Note: the PDK is modified. The flow below ran on IHP SG13G2 with a modified .lib file, in which the cells' delays, pin capacitances and power were randomly rescaled. The results are therefore not those of the original IHP SG13G2. The other PDK files (.lef, .gds, wire RC) are unchanged.

===== src/rtl/button_event.sv =====
// Turns a clean, synchronous button level into one-cycle press/release/long-press/repeat
// events plus a wrapping step counter. The release pulse is named `released` (release is reserved).
module button_event #(
  parameter logic [23:0] LONG_CNT   = 24'd5_000_000,
  parameter logic [23:0] REPEAT_CNT = 24'd1_000_000
) (
  input  logic       clk,
  input  logic       rst,
  input  logic       btn_in,
  input  logic       repeat_en,
  output logic       press,
  output logic       released,
  output logic       long_press,
  output logic       rpt,
  output logic       step,
  output logic       held,
  output logic [7:0] step_count
);

  typedef enum logic [1:0] {IDLE, SHORT, LONG} state_t;

  localparam logic [23:0] LONG_LAST   = LONG_CNT - 24'd1;
  localparam logic [23:0] REPEAT_LAST = REPEAT_CNT - 24'd1;

  state_t      state;
  logic [23:0] cnt;
  logic        rise;
  logic        fall;

  assign rise = btn_in & ~held;
  assign fall = ~btn_in & held;

  always_ff @(posedge clk or posedge rst) begin
    if (rst) begin
      state      <= IDLE;
      cnt        <= '0;
      held       <= 1'b0;
      press      <= 1'b0;
      released   <= 1'b0;
      long_press <= 1'b0;
      rpt        <= 1'b0;
      step       <= 1'b0;
      step_count <= '0;
    end else begin
      held       <= btn_in;
      press      <= 1'b0;
      released   <= 1'b0;
      long_press <= 1'b0;
      rpt        <= 1'b0;
      step       <= 1'b0;
      case (state)
        IDLE: begin
          if (rise) begin
            press      <= 1'b1;
            step       <= 1'b1;
            step_count <= step_count + 8'd1;
            cnt        <= '0;
            state      <= SHORT;
          end
        end
        SHORT: begin
          // Release is tested first so it wins over a coincident terminal count.
          if (fall) begin
            released <= 1'b1;
            cnt      <= '0;
            state    <= IDLE;
          end else if (cnt == LONG_LAST) begin
            long_press <= 1'b1;
            cnt        <= '0;
            state      <= LONG;
          end else begin
            cnt <= cnt + 24'd1;
          end
        end
        LONG: begin
          if (fall) begin
            released <= 1'b1;
            cnt      <= '0;
            state    <= IDLE;
          end else if (!repeat_en) begin
            cnt <= '0;
          end else if (cnt == REPEAT_LAST) begin
            rpt        <= 1'b1;
            step       <= 1'b1;
            step_count <= step_count + 8'd1;
            cnt        <= '0;
          end else begin
            cnt <= cnt + 24'd1;
          end
        end
        default: begin
          cnt   <= '0;
          state <= IDLE;
        end
      endcase
    end
  end

endmodule


===== config.mk =====
export PLATFORM = ihp-sg13g2
export DESIGN_NAME = button_event
export DESIGN_NICKNAME = d
export VERILOG_FILES = /design/src/rtl/button_event.sv
export SDC_FILE = /design/constraint.sdc
export NUM_CORES = 1
export LEC_CHECK = 0
export ABC_AREA = 1
export BUFFER_PORTS_ARGS = -buffer_cell sg13g2_buf_2
export CAP_MARGIN = 20
export CORE_MARGIN = 20
export CORE_UTILIZATION = 55
export CTS_BUF_LIST = sg13g2_buf_8
export DETAILED_ROUTE_END_ITERATION = 10
export LIB_FILES = /design/modified/sg13g2_stdcell_typ_1p20V_25C.lib
export PLACE_DENSITY = 0.77
export SYNTH_ARGS = -nofsm -noshare
export SYNTH_HDL_FRONTEND = slang
export SYNTH_SLANG_ARGS = --single-unit

===== constraint.sdc =====
create_clock -name clk -period 5.85 [get_ports clk]
set_input_delay 0.2925 -clock clk [delete_from_list [all_inputs] [get_ports clk]]
set_output_delay 0.2925 -clock clk [all_outputs]
set_load 0.005 [all_outputs]

===== ihp-sg13g2_excerpts/config.mk =====
# Some lines of ihp-sg13g2/config.mk
# The design's config.mk overrides what is set with ?=.
export DONT_USE_CELLS += \
sg13g2_lgcp_1 \
sg13g2_sighold \
sg13g2_slgcp_1 \
sg13g2_dfrbp_2
export CORE_MARGIN ?= 17.5
export PLACE_DENSITY ?= 0.65
export MIN_ROUTING_LAYER    ?= Metal2
export MAX_ROUTING_LAYER    ?= Metal5

===== ihp-sg13g2_excerpts/tech.lef =====
# Some lines of ihp-sg13g2/lef/sg13g2_tech.lef
LAYER Metal2
  TYPE ROUTING ;
  DIRECTION VERTICAL ;
  PITCH 0.48 ;
  WIDTH 0.20 ;
END Metal2
LAYER Metal3
  TYPE ROUTING ;
  DIRECTION HORIZONTAL ;
  PITCH 0.42 ;
  WIDTH 0.20 ;
END Metal3
LAYER Metal4
  TYPE ROUTING ;
  DIRECTION VERTICAL ;
  PITCH 0.48 ;
  WIDTH 0.20 ;
END Metal4
LAYER Metal5
  TYPE ROUTING ;
  DIRECTION HORIZONTAL ;
  PITCH 0.42 ;
  WIDTH 0.20 ;
END Metal5
# Some lines of ihp-sg13g2/lef/sg13g2_stdcell.lef
SITE CoreSite
  CLASS CORE ;
  SIZE 0.48 BY 3.78 ;
END CoreSite

===== ihp-sg13g2_excerpts/setRC.tcl =====
# Some lines of ihp-sg13g2/setRC.tcl
# kohm/um and pF/um, for estimates until the routed wires are extracted.
set_layer_rc -layer Metal2 -resistance 2.53519E-03 -capacitance 1.69121E-04
set_layer_rc -layer Metal3 -resistance 1.54329E-03 -capacitance 1.82832E-04
set_layer_rc -layer Metal4 -resistance 6.31424E-04 -capacitance 1.66454E-04
set_layer_rc -layer Metal5 -resistance 6.84051E-04 -capacitance 8.57431E-05
set_wire_rc -signal -resistance 2.07259E-03 -capacitance 1.73072E-04
set_wire_rc -clock -resistance 2.48603E-03 -capacitance 1.44812E-04

===== ihp-sg13g2_excerpts/modified/cells.lib =====
/* modified .lib (not the original values) */
/* Excerpt of the modified library that the flow read. It holds, for a selection of cell families,
   the type with the most total area after synthesis (run 1). It also covers part of the worst setup
   path after layout (run 1). Delay tables are given for some arcs of that path, cut to the rows and
   columns near its slews and loads. The other tables are samples, cut to their first index points.
   Everything else is left out. */
/* /design/modified/sg13g2_stdcell_typ_1p20V_25C.lib (modified) */
library (sg13g2_stdcell_typ_1p20V_25C) {
  delay_model : table_lookup;
  capacitive_load_unit (1,pf);
  leakage_power_unit : "1pW";
  time_unit : "1ns";
  voltage_unit : "1V";
  nom_voltage : 1.2;
  power_lut_template (POWER_7x7ds1) {
    variable_1 : input_transition_time;
    variable_2 : total_output_net_capacitance;
  }
  lu_table_template (TIMING_DELAY_7x7ds1) {
    variable_1 : input_net_transition;
    variable_2 : total_output_net_capacitance;
  }
  power_lut_template (passive_POWER_7x1ds1) {
    variable_1 : input_transition_time;
  }
  cell (sg13g2_a21oi_1) {
    area : 9.072;
    cell_leakage_power : 95.0159;
    pin (Y) {
      direction : "output";
      function : "!((A1*A2)+B1)";
      max_capacitance : 0.3;
      timing () {
        related_pin : "A1";
        timing_sense : negative_unate;
        timing_type : combinational;
        cell_rise (TIMING_DELAY_7x7ds1) {
          index_1 ("0.0186, 0.0966");
          index_2 ("0.001, 0.0234, 0.039");
          values ( \
            "0.0698962, 0.266267, 0.400417", \
            "0.108245, 0.314631, 0.449412" \
          );
        }
      }
    }
    pin (A1) {
      direction : "input";
      capacitance : 0.0029235;
    }
    pin (A2) {
      direction : "input";
      capacitance : 0.00295801;
    }
    pin (B1) {
      direction : "input";
      capacitance : 0.00279194;
    }
  }
  cell (sg13g2_and3_1) {
    area : 12.7008;
    cell_leakage_power : 143.729;
    pin (X) {
      direction : "output";
      function : "(A*B*C)";
      max_capacitance : 0.3;
      timing () {
        related_pin : "A";
        timing_sense : positive_unate;
        timing_type : combinational;
        cell_rise (TIMING_DELAY_7x7ds1) {
          index_1 ("0.0186, 0.0966, 0.174");
          index_2 ("0.001, 0.0234, 0.039");
          values ( \
            "0.114174, 0.210195, 0.266028", \
            "0.154559, 0.251229, 0.307428", \
            "0.183958, 0.282578, 0.338804" \
          );
        }
      }
    }
    pin (A) {
      direction : "input";
      capacitance : 0.00316965;
    }
    pin (B) {
      direction : "input";
      capacitance : 0.00314301;
    }
    pin (C) {
      direction : "input";
      capacitance : 0.0031531;
    }
  }
  cell (sg13g2_dfrbpq_1) {
    area : 48.9888;
    cell_leakage_power : 331.835;
    pin (Q) {
      direction : "output";
      function : "IQ";
      max_capacitance : 0.3;
      timing () {
        related_pin : "CLK";
        timing_sense : non_unate;
        timing_type : rising_edge;
        cell_rise (TIMING_DELAY_7x7ds1) {
          index_1 ("0.0186, 0.0966");
          index_2 ("0.001, 0.0234, 0.039");
          values ( \
            "0.237594, 0.336765, 0.402605", \
            "0.294702, 0.394747, 0.460764" \
          );
        }
      }
    }
    pin (CLK) {
      direction : "input";
      capacitance : 0.00365598;
      internal_power () {
        rise_power (passive_POWER_7x1ds1) {
          index_1 ("0.0186, 0.0966");
          values ( \
            "0.0124829, 0.0120464" \
          );
        }
      }
    }
    pin (D) {
      direction : "input";
      capacitance : 0.0018739;
    }
    pin (RESET_B) {
      direction : "input";
      capacitance : 0.00671439;
    }
    ff (IQ,IQN) {
      clear : "RESET_B'";
      clocked_on : "CLK";
      next_state : "D";
    }
  }
  cell (sg13g2_inv_1) {
    area : 5.4432;
    cell_leakage_power : 42.2121;
    pin (Y) {
      direction : "output";
      function : "!(A)";
      max_capacitance : 0.3;
      timing () {
        related_pin : "A";
        timing_sense : negative_unate;
        timing_type : combinational;
        cell_rise (TIMING_DELAY_7x7ds1) {
          index_1 ("0.0186, 0.0966");
          index_2 ("0.001, 0.0234, 0.039");
          values ( \
            "0.0205647, 0.0848969, 0.128137", \
            "0.0398334, 0.127379, 0.172342" \
          );
        }
      }
      internal_power () {
        related_pin : "A";
        rise_power (POWER_7x7ds1) {
          index_1 ("0.0186, 0.0966, 0.174");
          index_2 ("0.001, 0.0234, 0.039");
          values ( \
            "0.00206498, 0.00265544, 0.00264732", \
            "0.00206437, 0.00232676, 0.00243101", \
            "0.0023139, 0.002251, 0.00231399" \
          );
        }
      }
    }
    pin (A) {
      direction : "input";
      capacitance : 0.00341227;
    }
  }
  cell (sg13g2_nand2_1) {
    area : 7.2576;
    cell_leakage_power : 69.8712;
    pin (Y) {
      direction : "output";
      function : "!(A*B)";
      max_capacitance : 0.3;
      internal_power () {
        related_pin : "B";
        rise_power (POWER_7x7ds1) {
          index_1 ("0.0186, 0.0966, 0.174");
          index_2 ("0.001, 0.0234, 0.039");
          values ( \
            "0.0033184, 0.00356939, 0.0035274", \
            "0.00305888, 0.00333781, 0.00334665", \
            "0.00325679, 0.0032329, 0.00329603" \
          );
        }
      }
    }
    pin (A) {
      direction : "input";
      capacitance : 0.00352083;
    }
    pin (B) {
      direction : "input";
      capacitance : 0.00363331;
    }
  }
  cell (sg13g2_nand3_1) {
    area : 9.072;
    pin (Y) {
      direction : "output";
      function : "!(A*B*C)";
      max_capacitance : 0.3;
      timing () {
        related_pin : "C";
        timing_sense : negative_unate;
        timing_type : combinational;
        cell_fall (TIMING_DELAY_7x7ds1) {
          index_1 ("0.0966, 0.174, 0.3294");
          index_2 ("0.001, 0.0234, 0.039");
          values ( \
            "0.109419, 0.295367, 0.418692", \
            "0.131853, 0.330242, 0.455191", \
            "0.162689, 0.389966, 0.522114" \
          );
        }
      }
    }
    pin (A) {
      direction : "input";
      capacitance : 0.00351332;
    }
    pin (B) {
      direction : "input";
      capacitance : 0.00367158;
    }
    pin (C) {
      direction : "input";
      capacitance : 0.00363459;
    }
  }
  cell (sg13g2_nand4_1) {
    area : 10.8864;
    pin (Y) {
      direction : "output";
      function : "!(A*B*C*D)";
      max_capacitance : 0.3;
      timing () {
        related_pin : "A";
        timing_sense : negative_unate;
        timing_type : combinational;
        cell_fall (TIMING_DELAY_7x7ds1) {
          index_1 ("0.174, 0.3294, 0.6408");
          index_2 ("0.001, 0.0234");
          values ( \
            "0.134248, 0.399623", \
            "0.169046, 0.478928", \
            "0.220028, 0.605043" \
          );
        }
      }
    }
    pin (A) {
      direction : "input";
      capacitance : 0.00350266;
    }
    pin (B) {
      direction : "input";
      capacitance : 0.00367261;
    }
    pin (C) {
      direction : "input";
      capacitance : 0.00369547;
    }
    pin (D) {
      direction : "input";
      capacitance : 0.00365919;
    }
  }
  cell (sg13g2_nor2_1) {
    area : 7.2576;
    cell_leakage_power : 38.974;
    pin (Y) {
      direction : "output";
      function : "!(A+B)";
      max_capacitance : 0.3;
    }
    pin (A) {
      direction : "input";
      capacitance : 0.00279743;
    }
    pin (B) {
      direction : "input";
      capacitance : 0.00268554;
    }
  }
  cell (sg13g2_nor2b_2) {
    area : 12.7008;
    pin (Y) {
      direction : "output";
      function : "!(A+!B_N)";
      max_capacitance : 0.6;
      timing () {
        related_pin : "A";
        timing_sense : negative_unate;
        timing_type : combinational;
        cell_rise (TIMING_DELAY_7x7ds1) {
          index_1 ("0.0186, 0.0966, 0.174");
          index_2 ("0.001, 0.0468");
          values ( \
            "0.0485406, 0.26373", \
            "0.0810624, 0.319544", \
            "0.0974911, 0.372599" \
          );
        }
      }
    }
    pin (A) {
      direction : "input";
      capacitance : 0.00521792;
    }
    pin (B_N) {
      direction : "input";
      capacitance : 0.00246603;
    }
  }
  cell (sg13g2_o21ai_1) {
    area : 9.072;
    cell_leakage_power : 82.316;
    pin (Y) {
      direction : "output";
      function : "!((A1+A2)*B1)";
      max_capacitance : 0.3;
      timing () {
        related_pin : "A1";
        timing_sense : negative_unate;
        timing_type : combinational;
        cell_rise (TIMING_DELAY_7x7ds1) {
          index_1 ("0.0186, 0.0966, 0.174");
          index_2 ("0.001, 0.0234, 0.039");
          values ( \
            "0.0942465, 0.315314, 0.466687", \
            "0.134441, 0.361005, 0.512778", \
            "0.160576, 0.400109, 0.552437" \
          );
        }
      }
    }
    pin (A1) {
      direction : "input";
      capacitance : 0.00421444;
    }
    pin (A2) {
      direction : "input";
      capacitance : 0.00417575;
    }
    pin (B1) {
      direction : "input";
      capacitance : 0.00401204;
    }
  }
  cell (sg13g2_or2_1) {
    area : 9.072;
    cell_leakage_power : 66.6391;
    pin (X) {
      direction : "output";
      function : "(A+B)";
      max_capacitance : 0.3;
      timing () {
        related_pin : "A";
        timing_sense : positive_unate;
        timing_type : combinational;
        cell_rise (TIMING_DELAY_7x7ds1) {
          index_1 ("0.0186, 0.0966");
          index_2 ("0.001, 0.0234, 0.039");
          values ( \
            "0.0868047, 0.188405, 0.255292", \
            "0.144037, 0.246443, 0.313412" \
          );
        }
      }
    }
    pin (A) {
      direction : "input";
      capacitance : 0.0029625;
    }
    pin (B) {
      direction : "input";
      capacitance : 0.00275654;
    }
  }
  cell (sg13g2_xnor2_1) {
    area : 14.5152;
    cell_leakage_power : 124.651;
    pin (Y) {
      direction : "output";
      function : "!(A^B)";
      max_capacitance : 0.3;
      timing () {
        related_pin : "A";
        timing_sense : non_unate;
        timing_type : combinational;
        cell_rise (TIMING_DELAY_7x7ds1) {
          index_1 ("0.0186, 0.0966");
          index_2 ("0.001, 0.0234, 0.039");
          values ( \
            "0.0783304, 0.268438, 0.39794", \
            "0.11799, 0.31476, 0.444786" \
          );
        }
      }
    }
    pin (A) {
      direction : "input";
      capacitance : 0.00562179;
    }
    pin (B) {
      direction : "input";
      capacitance : 0.00508831;
    }
  }
}

(results with the modified .lib)
# The excerpt's cells in the synthesized netlist (run 1)

Instances and area:

| cell type                     | number | area (µm²) |
|---|---|---|
| dfrbpq_1                      | 40     | 1959.6 |
| inv_1                         | 39     | 212.3 |
| nand2_1                       | 29     | 210.5 |
| nand3_1                       | 17     | 154.2 |
| nor2_1                        | 17     | 123.4 |
| a21oi_1                       | 13     | 117.9 |
| and3_1                        | 6      | 76.2 |
| xnor2_1                       | 4      | 58.1 |
| nand4_1                       | 4      | 43.5 |
| nor2b_2                       | 3      | 38.1 |
| o21ai_1                       | 3      | 27.2 |
| or2_1                         | 1      | 9.1 |
| types not in the excerpt (10) | 36     | 372.0 |
| all cells                     | 212    | 3402.0 |

# Cell delays on the worst setup path of the routed design (run 1)

Extracted parasitics: loads include the wires, and delays are computed at the effective capacitance, not at the whole load.

Path kind: register -> register
Clock arrival at the launching flip-flop: 0.1861 ns

Arcs:

| cell type | timing arc | edge in and out | input wire delay (ns) | slew at the input (ns) | output load (pF) | arc delay (ns) |
|---|---|---|---|---|---|---|
| dfrbpq_1  | CLK to Q   | rise to rise    | 0.0000                | 0.0312                 | 0.0182           | 0.3231 |
| nand2_1   | A to Y     | rise to fall    | 0.0002                | 0.1241                 | 0.0062           | 0.1125 |
| nor2b_2   | A to Y     | fall to rise    | 0.0000                | 0.0826                 | 0.0146           | 0.1448 |
| nand3_1   | C to Y     | rise to fall    | 0.0001                | 0.1328                 | 0.0186           | 0.2708 |
| nor3_2    | C to Y     | fall to rise    | 0.0002                | 0.2330                 | 0.0353           | 0.4336 |
| nand4_1   | A to Y     | rise to fall    | 0.0005                | 0.4278                 | 0.0186           | 0.4468 |
| nor3_2    | C to Y     | fall to rise    | 0.0002                | 0.3860                 | 0.0230           | 0.3854 |
| nand3_1   | A to Y     | rise to fall    | 0.0003                | 0.3476                 | 0.0082           | 0.2327 |
| nand2b_1  | B to Y     | fall to rise    | 0.0000                | 0.1882                 | 0.0030           | 0.1019 |
| nor2b_2   | B_N to Y   | rise to rise    | 0.0000                | 0.0763                 | 0.0028           | 0.1770 |

Arrival: 2.8163 ns
Required time: 5.8436 ns
Path slack: 3.0272 ns

(results with the modified .lib)
==> qor.txt, run 1 <==
max-fanout violation count: 0
global-route wire length before repair: 8400 um
IO Pins: 18
post-CTS sizing: 0
post-synth cell types: 22
Pwr Total: 0.816 mW
Netlist Area Pre-Place: 3400 um^2
area grow syn2layout: 12.3%
Yosys warning total: 1
Clock Pin Slew Worst Setup and Hold Paths: 0.03 ns
Max VDD drop: 0.00115 V
Tcrit/Tclk final: 48.3%
clock tree buffer depth: 2
Int Power: 0.683 mW
Pre-antenna DRT Iters: 4
LEAKAGE: 80.5 nW
Routed WL: 5030 um
RSZ-0062 raised after global routing: false
clk sink count: 40
endpoints failing setup: 0
DR vias: 1423
Metal4 wire len: 78 um
critical path cell sequence: nand2_1, nor2b_2, nand3_1, nor3_2, nand4_1, nor3_2, nand3_1, nand2b_1, nor2b_2
design area: 3820 um^2
PD cells: 214 nW/um^2
clock tree root buffer cell: buf_8
sw frac: 16.2%
port buffer count: 17
# Post-CTS Setup Buffers: 0
H-tree levels: 3
largest net degree at the start of global routing: 9
placed cell area: 3610 um^2
Mean Syn Cell Area: 16.0 um^2
Crit path largest cell delay: 0.45 ns
WL/cell: 20.5 um
Final Max Slew Viols: 0
die area: 14100 um^2
Yosys reg bits: 40
DRT Metal2 WL: 2720 um
critical path data required time: 5.84 ns
Synth Net Count: 216
top sig layer: Metal4
cts bufs inserted: 9
Slowest-stage cell, CP: nand4_1
grt ovf: 0
initial drt markers: 36
Tapcell Cnt: 0
Core Region: 5910 um^2
Vias/cell: 5.81
row count: 20
min cycle time layout: 2.82 ns
hold buffer count at cts: 0
Layout Nets: 251
Initial Util: 57.5%
gpl congestion: 0.463
Clock power frac: 31.0%
WL Metal3: 2240 um
Tightest Pin Transition: 0.442 ns
Rel. slew slack: 82.4%
crit end category: flip-flop
Die Y-Extent: 119 um
vias in the first global route: 1454
status: finished, final reports clean
Total GRT Usage: 5.36%
Post-DRT Antenna Nets: 0
Setup CP Type: flip-flop to flip-flop
switching power: 0.132 mW
data arrival time of the worst path: 2.82 ns
Crit Path Max Fanout: 8
share of layout cells above drive strength 1: 13.9%
HP Class: input pin to flip-flop
Seq/Total Area, Yosys: 57.6%
clock skew: 0.00317 ns
total negative setup slack: 0 ns
ant diodes: 0
Final Hold Vio Count: 0
CTS tree: done
Synth Instances: 212
Clk Latency, worst-skew pair: 0.19 ns
initial antenna violation count: 0
die width: 119 um
Post-DP HPWL: 3850 um
Combinational Power Share: 10.4%
sequential power share: 58.6%
DRC Markers: 0
f_max: 0.354 GHz
Setup crit start kind: flip-flop
max_cap viols: 0
## cell usage in the layout (no fill, tap or decap)
master	count
a21o_1	2
a21oi_1	13
and3_1	6
buf_1	7
buf_2	17
buf_8	9
dfrbpq_1	40
inv_1	39
inv_4	1
nand2_1	29
nand2_2	2
nand2b_1	9
nand3_1	17
nand3b_1	1
nand4_1	4
nor2_1	17
nor2b_1	5
nor2b_2	3
nor3_1	10
nor3_2	2
nor4_1	2
o21ai_1	3
or2_1	1
xnor2_1	4
xor2_1	2
## critical path, delay by kind of cell (launching register included)
kind | cells | cell delay, ns
AND/OR/NAND/NOR | 9 | 2.30
flip-flops | 1 | 0.32
## metal layers
metal   vias up  global-route usage (%)
Metal5        -                       0
Metal3       22                    8.44
Metal2      621                    13.7
Metal4        0                       0
Metal1      780                       -
## area by class of cell
type,instances,area (um^2)
Clock buffer,9,212
Multi-Input combinational cell,132,1220
Timing Repair Buffer,24,205
Sequential cell,40,1960
Inverter,40,223
Fill cell,306,2100
## power by group through the flow
stage	Sequential, mW	Clock [mW]	Combinational [mW]
floorplan	0.481	0	0.0500
detailed placement	0.482	0	0.0861
global placement	0.481	0	0.0846
global route	0.481	0.266	0.0939
finish	0.478	0.253	0.0847
CTS	0.478	0.257	0.0869
## per-stage QoR
step	setup WS, ns	cells	util (%)	hold WS [ns]
2_1_floorplan	3.44	212	-	0.341
3_3_place_gp	3.20	236	61.0	0.432
3_5_place_dp	3.10	236	61.0	0.434
4_1_cts	3.08	245	64.6	0.239
5_1_grt	2.80	245	64.6	0.236
6_report	3.03	245	64.6	0.244
## registers in the layout, indices dropped and copies added (netlist names)
signal,cells
cnt,24
step_count,8
state,2
held,1
long_press,1
press,1
released,1
rpt,1
step,1
## final timing paths
path / slack, ns / from / cells past startpoint / endpoint
worst min-delay path: 0.24 / btn_in / 1 / held
worst min register to register: 0.44 / step_count[7] / 1 / step_count[7]
min in group asynchronous: 0.57 / rst / 2 / cnt[21]
worst max register to register: 3.03 / cnt[0] / 9 / cnt[23]
max in group asynchronous: 4.59 / rst / 4 / cnt[3]
worst max-delay path: 3.03 / cnt[0] / 9 / cnt[23]
## cell usage after synthesis
| cell | count | area share, % |
|---|---|---|
| dfrbpq_1 | 40 | 58 |
| inv_1 | 39 | 6.2 |
| nand2_1 | 29 | 6.2 |
| nand3_1 | 17 | 4.5 |
| nor2_1 | 17 | 3.6 |
| a21oi_1 | 13 | 3.5 |
| nor3_1 | 10 | 2.7 |
| nand2b_1 | 9 | 2.4 |
| and3_1 | 6 | 2.2 |
| nor2b_1 | 5 | 1.3 |
| nand4_1 | 4 | 1.3 |
| xnor2_1 | 4 | 1.7 |
| nor2b_2 | 3 | 1.1 |
| o21ai_1 | 3 | 0.80 |
| a21o_1 | 2 | 0.75 |
| nand2_2 | 2 | 0.64 |
| nor3_2 | 2 | 0.96 |
| nor4_1 | 2 | 0.64 |
| xor2_1 | 2 | 0.85 |
| inv_4 | 1 | 0.32 |
| nand3b_1 | 1 | 0.37 |
| or2_1 | 1 | 0.27 |
## cells by family (layout without fill, tap and decap cells)
group                     count (synthesis)  count (layout)  share of synthesized area, %
AOI/OAI and AO/OA                        18              18                          5.01
xor gates and xnor gates                  6               6                          2.56
buffers and inverters                    40              73                          6.56
DFF                                      40              40                          57.6
and+or+nand+nor                         108             108                          28.3
Power figures use the tool's default switching activity.
==> inputs of run 2 (changes only) <==
- ABC_AREA: 1 -> 0
- clock period: 5.85 -> 2.8 ns (I/O delays scaled with it)
(results with the modified .lib)
==> run 2 against run 1 <==
Effect of this change: combinational power increased by 72%; worst setup slack worse by 2.7 ns; fmax increased by 16%; global-route usage rose by 0.76 points; critical path type unchanged; highest routed layer unchanged.
==> qor.txt, run 2 <==
status: finished, final reports clean
Post-DP HPWL: 4510 um
HP Class: input pin to flip-flop
die width: 122 um
Clk Latency, worst-skew pair: 0.19 ns
Yosys reg bits: 40
top_reg_cell synth: dfrbpq_1
clock skew: 0.00456 ns
endpoints failing setup: 0
post-CTS sizing: 0
min cycle time layout: 2.43 ns
row count: 20
Vias/cell: 6.37
die area: 14800 um^2
critical path data required time: 2.78 ns
Max VDD drop: 0.00577 V
Setup CP Type: flip-flop to flip-flop
area grow syn2layout: 11.5%
Mean Syn Cell Area: 17.4 um^2
DRC Markers: 0
main area contributors after synthesis: dfrbpq_1 53%, xnor2_1 5.9%, nor2_1 4.9%
most common cell in the netlist: dfrbpq_1
global-route wire length before repair: 9770 um
Tcrit/Tclk final: 86.7%
port buffer count: 17
Rel. slew slack: 75.7%
leading area contributor after synthesis: dfrbpq_1
clock tree root buffer cell: buf_8
Die Y-Extent: 122 um
Crit path largest cell delay: 0.57 ns
most common cell after layout, fill and taps aside: dfrbpq_1
Setup Slack @ Placement: 0.428 ns
max-fanout violation count: 0
Routed WL: 5810 um
critical path cell sequence: nand3_1, a21oi_1, nand4_1, or3_1, a21oi_1
Pre-antenna DRT Iters: 4
post-synth cell types: 25
DR vias: 1568
cts bufs inserted: 9
Total GRT Usage: 6.11%
initial drt markers: 62
ant diodes: 0
Final Hold Vio Count: 0
grt ovf: 0
# Post-CTS Setup Buffers: 0
total negative setup slack: 0 ns
f_max: 0.412 GHz
Setup crit start kind: flip-flop
Tapcell Cnt: 0
Clock Pin Slew Worst Setup and Hold Paths: 0.03 ns
Seq/Total Area, Yosys: 53.2%
Post-DRT Antenna Nets: 0
data arrival time of the worst path: 2.41 ns
initial antenna violation count: 0
clk sink count: 40
Top Registers: cnt: 24 flops, step_count: 8 flops, state: 2 flops
PD cells: 409 nW/um^2
commonest non-fill, non-tap cells in the layout: 40 x dfrbpq_1, 25 x nor2_1, 17 x buf_2
largest register by flop count: cnt
max_cap viols: 0
Initial Util: 59.7%
post-layout util: 66.6%
crit end category: flip-flop
RSZ-0062 raised after global routing: false
Post-synth top cells: 40 x dfrbpq_1, 25 x nor2_1, 15 x xnor2_1, 14 x o21ai_1, 12 x nand2_1
CTS tree: done
clock tree buffer depth: 2
Final Max Slew Viols: 0
Slowest-stage cell, CP: nand4_1
Tightest Pin Transition: 0.609 ns
Synth top area share: 53.2%
Layout Nets: 252
max reg flops: 24
Yosys warning total: 1
Synth Instances: 212
vias in the first global route: 1594
IO Pins: 18
H-tree levels: 3
Crit Path Max Fanout: 5
Core Region: 6170 um^2
Pwr Total: 1.68 mW
gpl congestion: 0.453
LEAKAGE: 82.7 nW
hold buffer count at cts: 0
Netlist Area Pre-Place: 3680 um^2
largest net degree at the start of global routing: 9
Synth Net Count: 216
share of layout cells above drive strength 1: 11.8%
final critical-path setup slack: 0.373 ns
CP dominant cell by count: a21oi_1
WL/cell: 23.6 um
## run 2: kinds of logic after synthesis
family / after synthesis / synth area share [%]
simple gates: 103 / 26.7
buf+inv: 14 / 2.27
compound gates: 30 / 8.03
xor+xnor: 25 / 9.85
flops: 40 / 53.2
## run 2: routing by layer
layer,GRT usage (%),wire [um],vias up
Metal5,0,0,-
Metal4,0,112,0
Metal3,9.66,2490,26
Metal2,15.5,3210,705
Metal1,-,-,837
## run 2: layout make-up
type | count | area [um^2]
fill | 289 | 2060
sequential | 40 | 1960
multi-input combinational | 158 | 1640
timing repair buffer | 29 | 241
clock buffer | 9 | 212
inverter | 10 | 54.4
## run 2: worst max-delay path: cells and delay by family (launching register included)
family | cells | cell delay, ns
and+or+nand+nor | 3 | 1.26
AOI/OAI and AO/OA | 2 | 0.63
DFF | 1 | 0.33
## run 2: report_power, final
group / switching (mW) / internal, mW
clock network: 0.162 / 0.365
logic: 0.0650 / 0.0814
registers: 0.0404 / 0.965
total: 0.268 / 1.41
## run 2: final timing paths
path | from | end | slack [ns] | depth (start not counted)
max | cnt[0] | cnt[15] | 0.37 | 5
min | btn_in | held | 0.08 | 1
max reg2reg | cnt[0] | cnt[15] | 0.37 | 5
min reg2reg | step_count[7] | step_count[7] | 0.46 | 1
max in group asynchronous | rst | step_count[2] | 1.73 | 4
min in group asynchronous | rst | cnt[6] | 0.35 | 2
## run 2: metrics by stage
stage	area [um^2]	hold WS (ns)	std cells
floorplan	3680	0.189	212
global placement	3900	0.277	237
detailed placement	3900	0.283	237
CTS	4110	0.0710	246
global route	4110	0.0710	246
finish	4110	0.0801	246
==> inputs of run 3 (changes only) <==
- PLACE_DENSITY: 0.77 -> default
- PLACE_DENSITY_LB_ADDON: default -> 0.3
(results with the modified .lib)
==> run 3 against run 2 <==
Effect of this change: register-to-register slack improved by 0.07 ns; hold slack worse by 0.0021 ns; wire length grew 2.8%; die area unchanged; clock skew is 0.0016 ns lower; non-clock buffer count is 3 higher; largest cell class unchanged; first-iteration DRC count increased by 29%; final cell count rose by 1.2%; flip-flop and latch count is the same; largest power group unchanged; design area grew 0.53%; critical endpoint is now cnt[6].
==> qor.txt, run 3 (synthesized netlist as in run 2, its figures left out) <==
clock tree root buffer cell: buf_8
Final Hold Vio Count: 0
Core Region: 6170 um^2
gpl congestion: 0.453
H-tree levels: 3
clock skew: 0.00299 ns
largest net degree at the start of global routing: 9
Clock Pin Slew Worst Setup and Hold Paths: 0.03 ns
area grow syn2layout: 12.1%
LEAKAGE: 80.9 nW
Routed WL: 5980 um
Slowest-stage cell, CP: a221oi_1
endpoints failing setup: 0
clock tree buffer depth: 2
Tightest Pin Transition: 0.547 ns
share of layout cells above drive strength 1: 11.6%
Pre-antenna DRT Iters: 4
worst hold margin: 0.0780 ns
Max VDD drop: 0.00420 V
ant diodes: 0
commonest non-fill, non-tap cells in the layout: 40 x dfrbpq_1, 25 x nor2_1, 17 x buf_2
die area: 14800 um^2
min cycle time layout: 2.36 ns
DRC Markers: 0
Tcrit/Tclk final: 84.2%
HP Class: input pin to flip-flop
row count: 20
max_cap viols: 0
# Post-CTS Setup Buffers: 0
die width: 122 um
Die Y-Extent: 122 um
clk sink count: 40
Layout Nets: 255
Vias/cell: 6.28
Crit path largest cell delay: 0.62 ns
max reg flops: 24
Pwr Total: 1.68 mW
WL/cell: 24.0 um
port buffer count: 17
placed cell area: 3920 um^2
post-CTS sizing: 0
design area: 4130 um^2
RSZ-0062 raised after global routing: false
CTS tree: done
most common cell after layout, fill and taps aside: dfrbpq_1
Setup crit start kind: flip-flop
Post-DP HPWL: 4670 um
Initial Util: 59.7%
Post-DRT Antenna Nets: 0
Setup Slack @ Placement: 0.520 ns
global-route wire length before repair: 9600 um
largest register by flop count: cnt
status: finished, final reports clean
Clk Latency, worst-skew pair: 0.19 ns
hold buffer count at cts: 0
grt ovf: 0
initial drt markers: 80
Cells after DPL: 240
Crit Path Max Fanout: 6
WP buf/inv: 0
Setup CP Type: flip-flop to flip-flop
vias in the first global route: 1588
Total GRT Usage: 5.95%
Top delay family on crit path: simple AND/OR/NAND/NOR gates
crit end category: flip-flop
final critical-path setup slack: 0.443 ns
fin cells: 249
critical path cell sequence: nand3_1, nor2_2, nand4_1, a221oi_1, nor2_1
total negative setup slack: 0 ns
f_max: 0.424 GHz
Tapcell Cnt: 0
max-fanout violation count: 0
Rel. slew slack: 78.2%
Final Max Slew Viols: 0
post-layout util: 66.9%
data arrival time of the worst path: 2.31 ns
Top Registers: cnt: 24 flops, step_count: 8 flops, state: 2 flops
PD cells: 406 nW/um^2
cts bufs inserted: 9
critical path data required time: 2.75 ns
initial antenna violation count: 0
IO Pins: 18
DR vias: 1564
-- run 3: layout make-up --
class                           instances  area [um^2]
Fill cell                             300         2040
Clock buffer                            9          212
Timing Repair Buffer                   32          263
Multi-Input combinational cell        158         1640
Inverter                               10         54.4
Sequential cell                        40         1960
-- run 3: routing by layer --
metal   GRT usage [%]  up-vias  share of wire, %  wire [um]
Metal4              0        0               1.5         90
Metal2           15.2      703                55       3270
Metal1              -      836                 -          -
Metal5              0        -                 0          0
Metal3           9.34       25                44       2620
-- run 3: final timing paths --
check	slack (ns)	startpoint	endpoint	depth (start not counted)
setup reg to reg	0.44	cnt[3]	cnt[6]	5
min in group asynchronous	0.34	rst	cnt[21]	2
max in group asynchronous	1.77	rst	cnt[16]	4
hold / removal	0.08	btn_in	held	1
setup / recovery	0.44	cnt[3]	cnt[6]	5
hold reg to reg	0.45	step_count[7]	step_count[7]	1
-- run 3: power breakdown --
part	switching, mW	total (mW)	internal, mW
registers	0.0377	1.00	0.965
logic	0.0652	0.146	0.0807
clock network	0.161	0.527	0.365
